## src/rtl/pulse_mon_pkg.sv

```systemverilog
// Shared types and defaults for the pulse width monitor and its receive-side helpers.
package pulse_mon_pkg;

   typedef enum logic [1:0] {IDLE, HIGH, LOW} state_t;

   localparam int DEF_CNT_W        = 16;
   localparam int DEF_SYNC_STAGES  = 2;
   localparam int DEF_EXP_HIGH_CYC = 10;
   localparam int DEF_EXP_LOW_CYC  = 10;
   localparam int DEF_TOL_CYC      = 1;
   localparam int DEF_TIMEOUT_CYC  = 64;

   typedef struct packed {
      logic [31:0] lo;
      logic [31:0] hi;
   } win_t;

   // Unsigned acceptance window; the lower bound clamps at zero instead of wrapping.
   function automatic win_t tol_window(input int unsigned exp_cyc, input int unsigned tol);
      win_t w;
      w.lo = (exp_cyc > tol) ? exp_cyc - tol : 32'd0;
      w.hi = exp_cyc + tol;
      return w;
   endfunction

endpackage

```

## src/rtl/pulse_sync.sv

```systemverilog
// Multi-flop synchroniser for an asynchronous level, followed by rise/fall detection.
module pulse_sync #(
   parameter int STAGES = 2
) (
   input  logic clk,
   input  logic reset_n,
   input  logic pulse,
   output logic s,
   output logic rise,
   output logic fall
);

   logic [STAGES-1:0] chain;
   logic              s_d;

   always_ff @(posedge clk) begin
      if (!reset_n) begin
         chain <= '0;
         s_d   <= 1'b0;
      end else begin
         chain <= {chain[STAGES-2:0], pulse};
         s_d   <= chain[STAGES-1];
      end
   end

   assign s    = chain[STAGES-1];
   assign rise = s & ~s_d;
   assign fall = ~s & s_d;

endmodule

```

## src/rtl/pulse_width_monitor.sv

```systemverilog
// Measures high/low phase widths of a synchronised pulse, counts periods, flags tolerance/stuck/gating errors.
module pulse_width_monitor
   import pulse_mon_pkg::*;
#(
   parameter int CNT_W        = DEF_CNT_W,
   parameter int SYNC_STAGES  = DEF_SYNC_STAGES,
   parameter int EXP_HIGH_CYC = DEF_EXP_HIGH_CYC,
   parameter int EXP_LOW_CYC  = DEF_EXP_LOW_CYC,
   parameter int TOL_CYC      = DEF_TOL_CYC,
   parameter int TIMEOUT_CYC  = DEF_TIMEOUT_CYC
) (
   input  logic             clk,
   input  logic             reset_n,
   input  logic             pulse_in,
   input  logic             gen_enable,
   input  logic             err_clr,
   output logic             meas_valid,
   output logic             meas_is_high,
   output logic [CNT_W-1:0] meas_width,
   output logic [CNT_W-1:0] period_count,
   output logic             high_err,
   output logic             low_err,
   output logic             stuck_err,
   output logic             gate_err
);

   localparam int   DIS_MAX = SYNC_STAGES + 2;
   localparam int   DIS_W   = $clog2(DIS_MAX + 1);
   localparam win_t HI_WIN  = tol_window(EXP_HIGH_CYC, TOL_CYC);
   localparam win_t LO_WIN  = tol_window(EXP_LOW_CYC, TOL_CYC);
   localparam logic [CNT_W-1:0] CNT_MAX = '1;

   logic s, rise, fall;

   pulse_sync #(.STAGES(SYNC_STAGES)) u_sync (
      .clk     (clk),
      .reset_n (reset_n),
      .pulse   (pulse_in),
      .s       (s),
      .rise    (rise),
      .fall    (fall)
   );

   state_t            state;
   logic [CNT_W-1:0]  cnt;
   logic [CNT_W-1:0]  cnt_inc;
   logic [DIS_W-1:0]  dis_cnt;
   logic [31:0]       mw32;
   logic              timeout, hi_set, lo_set, stuck_set, gate_set;

   assign cnt_inc = (cnt == CNT_MAX) ? cnt : cnt + CNT_W'(1);
   // Widened compare: a timeout beyond the counter range simply never fires.
   assign timeout = (32'(cnt) == TIMEOUT_CYC);
   assign mw32    = 32'(meas_width);

   // Tolerance checks look at the registered report, so errors land one cycle after the strobe.
   assign hi_set    = meas_valid &  meas_is_high & ((mw32 < HI_WIN.lo) | (mw32 > HI_WIN.hi));
   assign lo_set    = meas_valid & ~meas_is_high & ((mw32 < LO_WIN.lo) | (mw32 > LO_WIN.hi));
   assign stuck_set = gen_enable & timeout &
                      (((state == HIGH) & ~fall) | ((state == LOW) & ~rise));
   // Waiting out the synchroniser depth after disable hides residue from the last enabled pulse.
   assign gate_set  = ~gen_enable & s & (dis_cnt == DIS_W'(DIS_MAX));

   always_ff @(posedge clk) begin
      if (!reset_n) begin
         state        <= IDLE;
         cnt          <= '0;
         dis_cnt      <= '0;
         meas_valid   <= 1'b0;
         meas_is_high <= 1'b0;
         meas_width   <= '0;
         period_count <= '0;
         high_err     <= 1'b0;
         low_err      <= 1'b0;
         stuck_err    <= 1'b0;
         gate_err     <= 1'b0;
      end else begin
         meas_valid <= 1'b0;
         high_err   <= (high_err  & ~err_clr) | hi_set;
         low_err    <= (low_err   & ~err_clr) | lo_set;
         stuck_err  <= (stuck_err & ~err_clr) | stuck_set;
         gate_err   <= (gate_err  & ~err_clr) | gate_set;

         if (!gen_enable) begin
            state <= IDLE;
            cnt   <= '0;
            if (dis_cnt != DIS_W'(DIS_MAX))
               dis_cnt <= dis_cnt + DIS_W'(1);
         end else begin
            dis_cnt <= '0;
            case (state)
               IDLE: begin
                  if (rise) begin
                     state <= HIGH;
                     cnt   <= CNT_W'(1);
                  end
               end
               HIGH: begin
                  if (fall) begin
                     meas_valid   <= 1'b1;
                     meas_is_high <= 1'b1;
                     meas_width   <= cnt;
                     state        <= LOW;
                     cnt          <= CNT_W'(1);
                  end else if (timeout) begin
                     state <= IDLE;
                     cnt   <= '0;
                  end else begin
                     cnt <= cnt_inc;
                  end
               end
               LOW: begin
                  if (rise) begin
                     meas_valid   <= 1'b1;
                     meas_is_high <= 1'b0;
                     meas_width   <= cnt;
                     period_count <= period_count + CNT_W'(1);
                     state        <= HIGH;
                     cnt          <= CNT_W'(1);
                  end else if (timeout) begin
                     state <= IDLE;
                     cnt   <= '0;
                  end else begin
                     cnt <= cnt_inc;
                  end
               end
               default: begin
                  state <= IDLE;
                  cnt   <= '0;
               end
            endcase
         end
      end
   end

endmodule
```

## config.mk

```make
export PLATFORM = asap7
export DESIGN_NAME = pulse_width_monitor
export DESIGN_NICKNAME = d
export VERILOG_FILES = /design/src/rtl/pulse_mon_pkg.sv /design/src/rtl/pulse_sync.sv /design/src/rtl/pulse_width_monitor.sv
export SDC_FILE = /design/constraint.sdc
export NUM_CORES = 1
export LEC_CHECK = 0
export BUFFER_PORTS_ARGS = -buffer_cell BUFx2_ASAP7_75t_R
export CAP_MARGIN = 20
export CORE_AREA = 1.5 1.5 11.1 11.3
export CORNER = TC
export DETAILED_ROUTE_END_ITERATION = 6
export DIE_AREA = 0 0 12.6 12.8
export PLACE_DENSITY = 0.76
export SLEW_MARGIN = 10
export SYNTH_ARGS = -nofsm -noshare
export SYNTH_HDL_FRONTEND = slang
export SYNTH_HIERARCHICAL = 1
export SYNTH_MINIMUM_KEEP_SIZE = 0
export SYNTH_SLANG_ARGS = --single-unit
```

## constraint.sdc

```tcl
# times in ps, capacitances in fF
create_clock -name clk -period 965 [get_ports clk]
set_clock_uncertainty 10 [all_clocks]
set_input_delay 96.5 -clock clk [delete_from_list [all_inputs] [get_ports clk]]
set_output_delay 96.5 -clock clk [all_outputs]
set_load 0.5 [all_outputs]
```

# Word level (Yosys, flattened, before mapping)
# Index checks and enable logic that the tools add are counted.
# W data, S select, Z words.
[totals]
reg_bits = 62
word_cells = 83
[classes]
addsub = 3
magnitude_cmp = 2
eq_ne = 9
muxes = 20
bitwise_logic = 30
reduce_logical = 6
[ops]
columns = ["op", "n"]
rows = [
  ["$mux W16", 7],
  ["$pmux W16 S3", 1],
  ["$add A16 B1 Y16 const B", 2],
  ["$pmux W16 S2", 1],
  ["$and A1 B1 Y1", 16],
  ["$eq A16 B16 Y1 const B", 1],
  ["$eq A16 B7 Y1 const B", 1],
  ["$gt A16 B4 Y1 const B", 1],
  ["$lt A16 B4 Y1 const B", 1],
  ["$mux W2", 4],
  ["$not A1 Y1", 8],
  ["$ne A2 B2 Y1 const B", 3],
  ["$or A1 B1 Y1", 6],
  ["$pmux W2 S3", 1],
  ["$mux W1", 4],
  ["$pmux W1 S2", 2],
  ["$reduce_and A4 Y1", 1],
  ["$add A3 B1 Y3 const B", 1],
  ["$eq A3 B3 Y1 const B", 1],
  ["$ne A3 B3 Y1 const B", 1],
  ["$reduce_and A3 Y1", 1],
  ["$eq A2 B1 Y1 const B", 1],
  ["$eq A2 B2 Y1 const B", 1],
  ["$logic_not A2 Y1", 1],
  ["other kinds (3)", 3],
]

# Longest topological paths before layout
# Gate-level depths: netlist of the first run.
[depth]
depth_word = 7
mapped_depth = 8
ltp_nobuf = 7

# Cells and area by module
# The synthesis of the first run kept the hierarchy.
[modules_own_cells]
columns = ["module", "n_inst", "cells_per_inst", "area_per_inst_um2"]
rows = [
  ["pulse_width_monitor", 1, 329, 41.422],
  ["pulse_sync", 1, 10, 1.560],
]

# Least setup slack after synthesis of the first run
# No wires, ideal clock.
[synth_path]
kind = "input to register"
from = "input gen_enable"
to = "register period_count[8]"
t_arrival_ps = 304.4
t_required_ps = 934.8
setup_slack_ps = 630.5
stages = 7
n_path_buf = 2
cell_sequence = "BUFx6f -> NAND2x2 -> OR5x1 -> BUFx6f -> OR5x1 -> OAI21x1 -> AND3x2"
[synth_between]
elab_chain_cells = 1
[synth_rtl]
columns = ["element", "line", "text"]
rows = [
  ["start, declared", "pulse_width_monitor.sv:15", "input logic gen_enable,"],
  ["$reduce_and A3 Y1 (no source line)", "-", ""],
  ["end signal, assigned", "pulse_width_monitor.sv:117", "period_count <= period_count + CNT_W'(1);"],
  ["end, declared", "pulse_width_monitor.sv:20", "output logic [CNT_W-1:0] period_count,"],
]
# Every way passes these cells.
# A chain may end at the register's enable or synchronous reset.

# Worst setup path in the final report of the first run
[layout_path]
from = "register u_sync.chain[1]"
to = "register meas_width[9]"
[layout_rtl]
columns = ["element", "line", "text"]
rows = [
  ["start, declared", "pulse_sync.sv:13", "logic [STAGES-1:0] chain;"],
  ["start signal, assigned", "pulse_sync.sv:21", "chain <= {chain[STAGES-2:0], pulse};"],
  ["$and A1 B1 Y1", "pulse_sync.sv:27", "assign rise = s & ~s_d;"],
  ["via rise", "pulse_width_monitor.sv:33", "logic s, rise, fall;"],
  ["$ne A2 B2 Y1 (no source line)", "-", ""],
  ["$reduce_and A4 Y1 (no source line)", "-", ""],
  ["end signal, assigned", "pulse_width_monitor.sv:102", "meas_width <= cnt;"],
  ["end signal, assigned", "pulse_width_monitor.sv:116", "meas_width <= cnt;"],
  ["end, declared", "pulse_width_monitor.sv:19", "output logic [CNT_W-1:0] meas_width,"],
]
# The timed path passes the listed nets, and every way through them passes these cells.

==> impl_metrics.csv, run 1 <==
group,metric,value,unit
status,status,"finished clean",
setup_path,r2r_start,"u_sync/chain[1]",
global_routing,grt_pass1_wl,1250,um
place,place_congestion,0.519,
cells_and_area,area_growth,11.9,%
pwr,total_power,0.133,mW
routing,first_pass_iters,4,
min_path,min_path_cells,2,
synthesis,ys_seq_elements,62,
die,core-area,90.3,um^2
sta,fmax,2610,MHz
synthesis,ys_types,34,
clock_tree,postCtsSetupBuffers,0,
sta,slew-limit-headroom,0.176,
synthesis,seq_area_frac_synth,0.421,
global_routing,grt_overflow_total,0,
pwr,ir_worst_vdd,0.819,mV
synthesis,syn-num-nets,344,
clock_tree,postCtsResizedCells,0,
sta,maxSlewViolCount,0,
setup_path,ff2ff_setup_slack,582,ps
clock_tree,htreeDepth,3,
sta,tightest_slew,264,ps
routing,num_vias,2957,
sta,fin_setup_tns,0,ps
setup_path,cp.arrival,421,ps
sta,post-route-min-period,383,ps
setup_path,crit_type,"reg -> reg",
setup_path,reg2reg_depth,7,
min_path,worstHoldStart,"pulse_in",
sta,fin_crit_sh,0.397,
setup_path,required,1003,ps
synthesis,async_flop_share,0,
routing,drtIter0Drc,119,
sta,setup_viol_count_final,0,
global_routing,grt_pass1_vias,2804,
min_path,hold_path_end,"u_sync/chain[0]",
place,dp_hpwl,566,um
sta,rsz0062_at_grt,"false",
cells_and_area,drive_gt1_frac,0.338,
cells_and_area,nets,380,
routing,avgViaCountPerCell,6.59,
setup_path,r2r_end,"meas_width[9]",
die,placementRows,35,
clock_tree,path_clk_slew,30,ps
pwr,cellPowerDensity,2760,mW/mm^2
clock_tree,clk_latency,63,ps
min_path,worstHoldPathType,"in -> reg",
clock_tree,numCtsBuffers,9,
routing,wl_per_cell,1.70,um
routing,drc,0,
die,dieArea,161,um^2
setup_path,cp-start-kind,"register",
clock_tree,clockRootBuffer,"BUFx2",
global_routing,grt_usage,0.0585,
pwr,p_leak,47.2,nW
cells_and_area,fillers,472,
routing,finalWirelength,763,um
setup_path,critPathMaxFanout,32,
cells_and_area,antenna_cells,0,
clock_tree,cts_tree,"done",
die,die_w,12.6,um
setup_path,critPathCaptureType,"register",
synthesis,syn_area_per_cell,0.127,um^2
synthesis,yosysWarningCount,33,
clock_tree,clock-sinks,62,
cells_and_area,layout_commonest_cell,"DFFHQNx1",
die,die_height,12.8,um
synthesis,syn_inst,339,
clock_tree,cts.hold.buffers_added,0,
sta,finalHoldViolations,0,
global_routing,grt_max_degree,50,
clock_tree,cts_buffer_depth,2,
place,io_buffers,42,
die,start_util,0.476,
die,ioPinCount,43,
routing,antenna_left,0,
flow_run,maxCapViolations,0,
synthesis,ys.flop_type,"DFFHQNx1",
cells_and_area,final_cell_mix,"DFFHQNx1, INVx1, BUFx2, NAND2x1, OA211x2",
synthesis,netlist_area,43.0,um^2
sequential cells by signal (all words and copies together) (netlist names):
name          count
cnt              16
dis_cnt           3
gate_err          1
high_err          1
low_err           1
meas_is_high      1
meas_valid        1
meas_width       16
period_count     16
state             2
stuck_err         1
u_sync/chain      2
u_sync/s_d        1
worst max path at each step:
stage,start,to,slack [ps]
after floorplan,gen_enable,period_count[8],630
after global placement,gen_enable,period_count[9],584
after detailed placement,gen_enable,meas_width[11],578
after CTS,u_sync/chain[1],meas_width[11],586
after global routing,u_sync/chain[1],meas_width[4],569
final,u_sync/chain[1],meas_width[9],582
report_power, final:
| group | total [mW] | internal (mW) | switching (mW) |
|---|---|---|---|
| Clock | 0.0496 | 0.0225 | 0.0271 |
| Sequential | 0.0771 | 0.0763 | 0.000755 |
| Combinational | 0.00591 | 0.00255 | 0.00333 |
layer usage:
| metal | global-route usage | vias to the layer above | part of all wire | routed length, um |
|---|---|---|---|---|
| M2 | 0.131 | 1563 | 0.41 | 314 |
| M7 | 0 | - | 0 | 0 |
| M3 | 0.115 | 143 | 0.48 | 364 |
| M4 | 0.0172 | 34 | 0.071 | 54 |
| M6 | 0 | 0 | 0 | 0 |
| M5 | 0.0220 | 0 | 0.039 | 30 |
| M1 | - | 1217 | - | - |
Yosys cell counts, types with 2 or more instances:
library cell / number / area, um^2
AND5x1: 4 / 0.467
OR2x2: 5 / 0.437
OR5x1: 7 / 0.816
AO32x1: 2 / 0.233
AND2x2: 15 / 1.31
OR3x1: 14 / 1.22
OAI21x1: 12 / 1.40
OA21x2: 7 / 0.714
BUFx3: 4 / 0.350
DFFHQNx1: 62 / 18.1
BUFx6f: 2 / 0.292
AO21x1: 6 / 0.525
AOI21x1: 2 / 0.233
OA211x2: 27 / 3.15
AND4x1: 8 / 0.816
AND3x1: 23 / 2.01
XNOR2x2: 9 / 1.44
NOR2x1: 5 / 0.437
OR4x1: 11 / 1.12
OAI22x1: 2 / 0.292
NAND2x1: 28 / 2.45
INVx1: 61 / 2.67
AND2x4: 2 / 0.292
BUFx2: 11 / 0.802
cells by family (layout without fill, tap and decap cells):
kind of cell,Yosys count,in the layout,synth area share
flip-flops,62,62,0.421
XOR/XNOR,11,11,0.0414
AND/OR/NAND/NOR,125,125,0.274
AO/OA/AOI/OAI,61,61,0.164
buffers and inverters,80,120,0.0994
worst max-delay path, cell delays in order (launching register included):
cell and delay [ps]:
DFFHQNx1 64, INVx4 15, AND2x4 26, INVx1 16
AND3x1 30, OR4x1 130, NAND2x1 36, OA211x2 33
metrics by stage:
stage	hold slack, ps	setup slack, ps	instances	util	area [um^2]
after floorplan	50.3	630	339	-	43.0
after global placement	50.6	584	434	0.516	46.6
after detailed placement	51.2	578	434	0.516	46.6
after CTS	38.9	586	449	0.532	48.1
after global routing	34.2	569	449	0.532	48.1
final	40.8	582	449	0.532	48.1
layout make-up:
type                    count  area, um^2  area share
clock buffers              13        1.30      0.0270
clock inverters             2       0.146     0.00303
inverters                  63        2.83      0.0588
multi-input cells         197        20.6       0.429
flip-flops and latches     62        18.1       0.376
well taps                  70        2.04      0.0425
repair buffers             42        3.06      0.0637
Note: power is estimated with default switching activity, not from simulation.
==> inputs of run 2 (changes only) <==
==> constraint.sdc (replaced) <==
# times in ps, capacitances in fF
create_clock -name clk -period 390 [get_ports clk]
set_clock_uncertainty 10 [all_clocks]
set_input_delay 39 -clock clk [delete_from_list [all_inputs] [get_ports clk]]
set_output_delay 39 -clock clk [all_outputs]
set_load 0.5 [all_outputs]
==> impl_metrics.csv, run 2 (synthesized netlist as in run 1, its figures left out) <==
group,metric,value,unit
status,status,"finished clean",
clock_tree,cts_buffer_depth,2,
routing,drtIter0Drc,80,
routing,wl_per_cell,1.66,um
pwr,ir_worst_vdd,2.23,mV
cells_and_area,layout_commonest_cell,"DFFHQNx1",
global_routing,grt_usage,0.0579,
global_routing,grt_pass1_wl,1240,um
sta,maxSlewViolCount,0,
routing,num_vias,3061,
place,place_congestion,0.537,
setup_path,max_stage_delay,64,ps
global_routing,grt_pass1_vias,2647,
setup_path,crit_type,"reg -> reg",
place,io_buffers,42,
place,dp.cells,439,
setup_path,cp-start-kind,"register",
setup_path,required,439,ps
clock_tree,postCtsResizedCells,0,
pwr,cellPowerDensity,7130,mW/mm^2
routing,first_pass_iters,4,
sta,tightest_slew,98.6,ps
cells_and_area,nets,392,
sta,fin_crit_sh,0.834,
setup_path,crit_slowest_cell,"DFFHQNx1",
routing,avgViaCountPerCell,6.64,
setup_path,crit_top_cell,"OA211x2",
clock_tree,numCtsBuffers,9,
cells_and_area,reg_top3,"cnt x16, meas_width x16, period_count x16",
clock_tree,clockRootBuffer,"BUFx2",
sta,fin_setup_tns,0,ps
clock_tree,path_clk_slew,31,ps
die,die_height,12.8,um
sta,fmax,3070,MHz
setup_path,cp.arrival,374,ps
routing,drc,0,
clock_tree,cts_tree,"done",
die,placementRows,35,
global_routing,grt_max_degree,46,
cells_and_area,area_growth,14.8,%
min_path,worstHoldPathType,"in -> reg",
flow_run,maxCapViolations,0,
sta,rsz0062_at_grt,"false",
clock_tree,clk_latency,63,ps
sta,finalHoldViolations,0,
clock_tree,htreeDepth,3,
cells_and_area,fin_cells,461,
die,die_w,12.6,um
routing,finalWirelength,765,um
cells_and_area,drive_gt1_frac,0.358,
die,start_util,0.476,
setup_path,critPathCaptureType,"register",
global_routing,grt_overflow_total,0,
setup_path,crit_family,"compound AO/OA/AOI/OAI gates",
sta,post-route-min-period,325,ps
setup_path,critPathMaxFanout,15,
cells_and_area,final_cell_mix,"DFFHQNx1, INVx1, BUFx2, NAND2x1, OA211x2",
setup_path,path_cells,"INVx4 > AND2x4 > INVx1 > AND3x1 > OA211x2 > AO32x1 > OA211x2",
sta,slew-limit-headroom,0.692,
sta,final.setup.worst_slack,64.6,ps
routing,antenna_left,0,
place,dp_hpwl,571,um
die,dieArea,161,um^2
die,core-area,90.3,um^2
die,ioPinCount,43,
cells_and_area,antenna_cells,0,
pwr,p_leak,49.2,nW
place,place_ws,66.3,ps
setup_path,crit_buf_inv,2,
clock_tree,clock-sinks,62,
sta,setup_viol_count_final,0,
cells_and_area,fillers,467,
## run 2: cell count changes in the layout (fill, tap and decap cells not counted)
| cell | change |
|---|---|
| BUFx2 | +8 |
| BUFx24 | +1 |
| BUFx3 | +5 |
| BUFx4f | -1 |
| INVx3 | -1 |
## run 2: per-stage QoR
stage	power, mW	util	instance area (um^2)	hold slack [ps]
finish	0.352	0.546	49.4	10.1
global route	0.360	0.546	49.4	4.89
CTS	0.353	0.546	49.3	3.24
detailed placement	0.214	0.521	47.1	50.9
global placement	0.214	0.521	47.1	50.8
floorplan	0.212	-	43.0	33.7
## run 2: timing repair
action	in CTS	in global routing
endpoints found under the setup margin	0	0
hold endpoints to repair	6	1
hold buffers	6	1
setup buffers	0	0
## run 2: final cells by class
| cell class | count | area, um^2 | share of cell area |
|---|---|---|---|
| multi-input cells | 197 | 20.6 | 0.418 |
| clock buffers | 14 | 1.69 | 0.0343 |
| repair buffers | 54 | 4.01 | 0.0812 |
| flip-flops and latches | 62 | 18.1 | 0.366 |
| well taps | 70 | 2.04 | 0.0414 |
| clock inverters | 1 | 0.0729 | 0.00148 |
| inverters | 63 | 2.83 | 0.0573 |
## run 2: worst register-to-register path: stages (launching register included)
cell,delay (ps)
DFFHQNx1,64
INVx4,15
AND2x4,25
INVx1,17
AND3x1,30
OA211x2,36
AO32x1,63
OA211x2,62
## run 2: power breakdown
| group | internal, mW | leakage [nW] | switching (mW) |
|---|---|---|---|
| clock | 0.0779 | 2.23 | 0.0671 |
| sequential | 0.189 | 13.6 | 0.00189 |
| combinational | 0.00723 | 33.4 | 0.00865 |
| total | 0.274 | 49.2 | 0.0777 |
## run 2: path summary, 6_finish.rpt
path / from / to / slack (ps) / depth (start not counted)
worst min register to register: u_sync/chain[0] / u_sync/chain[1] / 46 / 2
worst max-delay path: u_sync/chain[1] / cnt[2] / 65 / 7
worst max register to register: u_sync/chain[1] / cnt[2] / 65 / 7
worst min-delay path: gen_enable / state[1] / 10 / 3
## run 2: metal layers
metal | global-route usage | routed length (um) | up-vias | share of wire
M2 | 0.129 | 308 | 1632 | 0.40
M4 | 0.0196 | 57 | 35 | 0.075
M1 | - | - | 1241 | -
M3 | 0.113 | 373 | 153 | 0.49
M7 | 0 | 0 | - | 0
M5 | 0.0217 | 26 | 0 | 0.034
M6 | 0 | 0 | 0 | 0
==> inputs of run 3 (changes only) <==
==> constraint.sdc (replaced) <==
# times in ps, capacitances in fF
create_clock -name clk -period 330 [get_ports clk]
set_clock_uncertainty 10 [all_clocks]
set_input_delay 33 -clock clk [delete_from_list [all_inputs] [get_ports clk]]
set_output_delay 33 -clock clk [all_outputs]
set_load 0.5 [all_outputs]
==> impl_metrics.csv, run 3 (synthesized netlist as in run 1, its figures left out) <==
group,metric,value,unit
flow_run,maxCapViolations,0,
pwr,p_int,0.321,mW
die,die_w,12.6,um
sta,post-route-min-period,323,ps
pwr,total_power,0.419,mW
setup_path,r2r_start,"u_sync/chain[1]",
global_routing,grt_usage,0.0589,
sta,fmax,3100,MHz
routing,first_pass_iters,3,
die,ioPinCount,43,
routing,avgViaCountPerCell,6.57,
place,place_congestion,0.540,
place,io_buffers,42,
setup_path,crit_type,"reg -> reg",
pwr,cellPowerDensity,8420,mW/mm^2
pwr,ir_worst_vdd,3.20,mV
place,dp.cells,444,
clock_tree,postCtsSetupBuffers,0,
cells_and_area,reg_top3,"cnt x16, meas_width x16, period_count x16",
cells_and_area,antenna_cells,0,
clock_tree,numCtsBuffers,9,
sta,finalHoldViolations,0,
sta,tightest_slew,111,ps
cells_and_area,drive_gt1_frac,0.368,
sta,fin_crit_sh,0.977,
min_path,worstHoldStart,"gen_enable",
clock_tree,clock-sinks,62,
setup_path,ff2ff_setup_slack,7,ps
global_routing,grt_max_degree,48,
pwr,switching_share,0.233,
pwr,p_leak,50.3,nW
cells_and_area,fin_cells,464,
setup_path,critPathMaxFanout,9,
sta,fin_setup_tns,0,ps
pwr,p_comb_frac,0.045,
setup_path,required,372,ps
die,die_height,12.8,um
clock_tree,htreeDepth,3,
routing,antenna_left,0,
sta,rsz0062_at_grt,"false",
global_routing,grt_overflow_total,0,
min_path,worstHoldPathType,"in -> reg",
cells_and_area,area_growth,15.7,%
clock_tree,clk_latency,63,ps
clock_tree,cts_buffer_depth,2,
routing,wl_per_cell,1.67,um
global_routing,grt_pass1_wl,1280,um
routing,drc,0,
routing,finalWirelength,774,um
pwr,p_sw,0.0974,mW
sta,slew-limit-headroom,0.654,
pwr,seq_power_share,0.538,
setup_path,cp-start-kind,"register",
setup_path,cp.arrival,365,ps
clock_tree,path_clk_slew,33,ps
clock_tree,cts_tree,"done",
cells_and_area,nets,394,
status,status,"finished clean",
setup_path,critPathCaptureType,"register",
sta,maxSlewViolCount,0,
global_routing,grt_pass1_vias,2752,
die,dieArea,161,um^2
clock_tree,clockRootBuffer,"BUFx2",
cells_and_area,fin_util,0.550,
die,placementRows,35,
setup_path,startpoint,"u_sync/chain[1]",
sta,setup_viol_count_final,0,
die,core-area,90.3,um^2
pwr,p_clk_frac,0.417,
routing,drtIter0Drc,79,
place,dp_hpwl,581,um
cells_and_area,layout_commonest_cell,"DFFHQNx1",
die,start_util,0.476,
routing,num_vias,3048,
cells_and_area,final_cell_mix,"DFFHQNx1, INVx1, BUFx2, NAND2x1, OA211x2",
==> run 3: cell types whose count changed in the layout (fill, tap and decap cells not counted), sizes merged <==
cell / previous run / this run
BUF: 68 / 69
INV: 64 / 66
==> run 3: critical path, cell delays in order (launching register included) <==
cell	delay, ps
DFFHQNx1	65
INVx4	15
AND2x4	25
NAND2x2	10
OR5x1	63
OR4x2	68
XNOR2x2	36
AND2x2	19
==> run 3: metrics by stage <==
stage	worst slack [ps]	hold WS [ps]	area [um^2]
3_5_place_dp	3.61	47.0	47.6
4_1_cts	2.09	1.85	49.7
2_1_floorplan	14.2	27.7	43.0
5_1_grt	0.807	0.465	49.7
6_report	7.49	2.86	49.7
3_3_place_gp	5.07	47.0	47.6
==> run 3: timing repair <==
item                                   4_1_cts  5_1_grt
endpoints found under the hold margin        6        0
hold buffers                                 4        0
setup endpoints to repair                    0       13
resized for setup                            0        2
==> run 3: routing by layer <==
layer | vias up | track usage | routed length [um]
M1 | 1246 | - | -
M2 | 1591 | 0.134 | 308
M3 | 170 | 0.114 | 368
M4 | 41 | 0.0184 | 66
M5 | 0 | 0.0207 | 30
M6 | 0 | 0 | 0
M7 | - | 0 | 0
==> run 3: power by group through the flow <==
stage / Sequential (mW) / Clock, mW / Combinational, mW
2_1_floorplan: 0.235 / 0 / 0.0151
3_3_place_gp: 0.235 / 0 / 0.0179
3_5_place_dp: 0.235 / 0 / 0.0179
4_1_cts: 0.225 / 0.176 / 0.0188
5_1_grt: 0.225 / 0.183 / 0.0199
6_report: 0.225 / 0.175 / 0.0188
==> run 3: final cells by class <==
class | instances | area (um^2)
clock buffer | 13 | 1.57
clock inverter | 3 | 0.248
tap | 70 | 2.04
fill | 443 | 40.6
multi-input combinational | 197 | 20.7
sequential | 62 | 18.1
timing repair buffer | 56 | 4.29
inverter | 63 | 2.83
==> run 3: path summary, 6_finish.rpt <==
path,end,depth (start not counted)
worst min register to register,u_sync/chain[1],2
worst max register to register,period_count[9],7
worst min-delay path,state[0],3
worst max-delay path,period_count[9],7
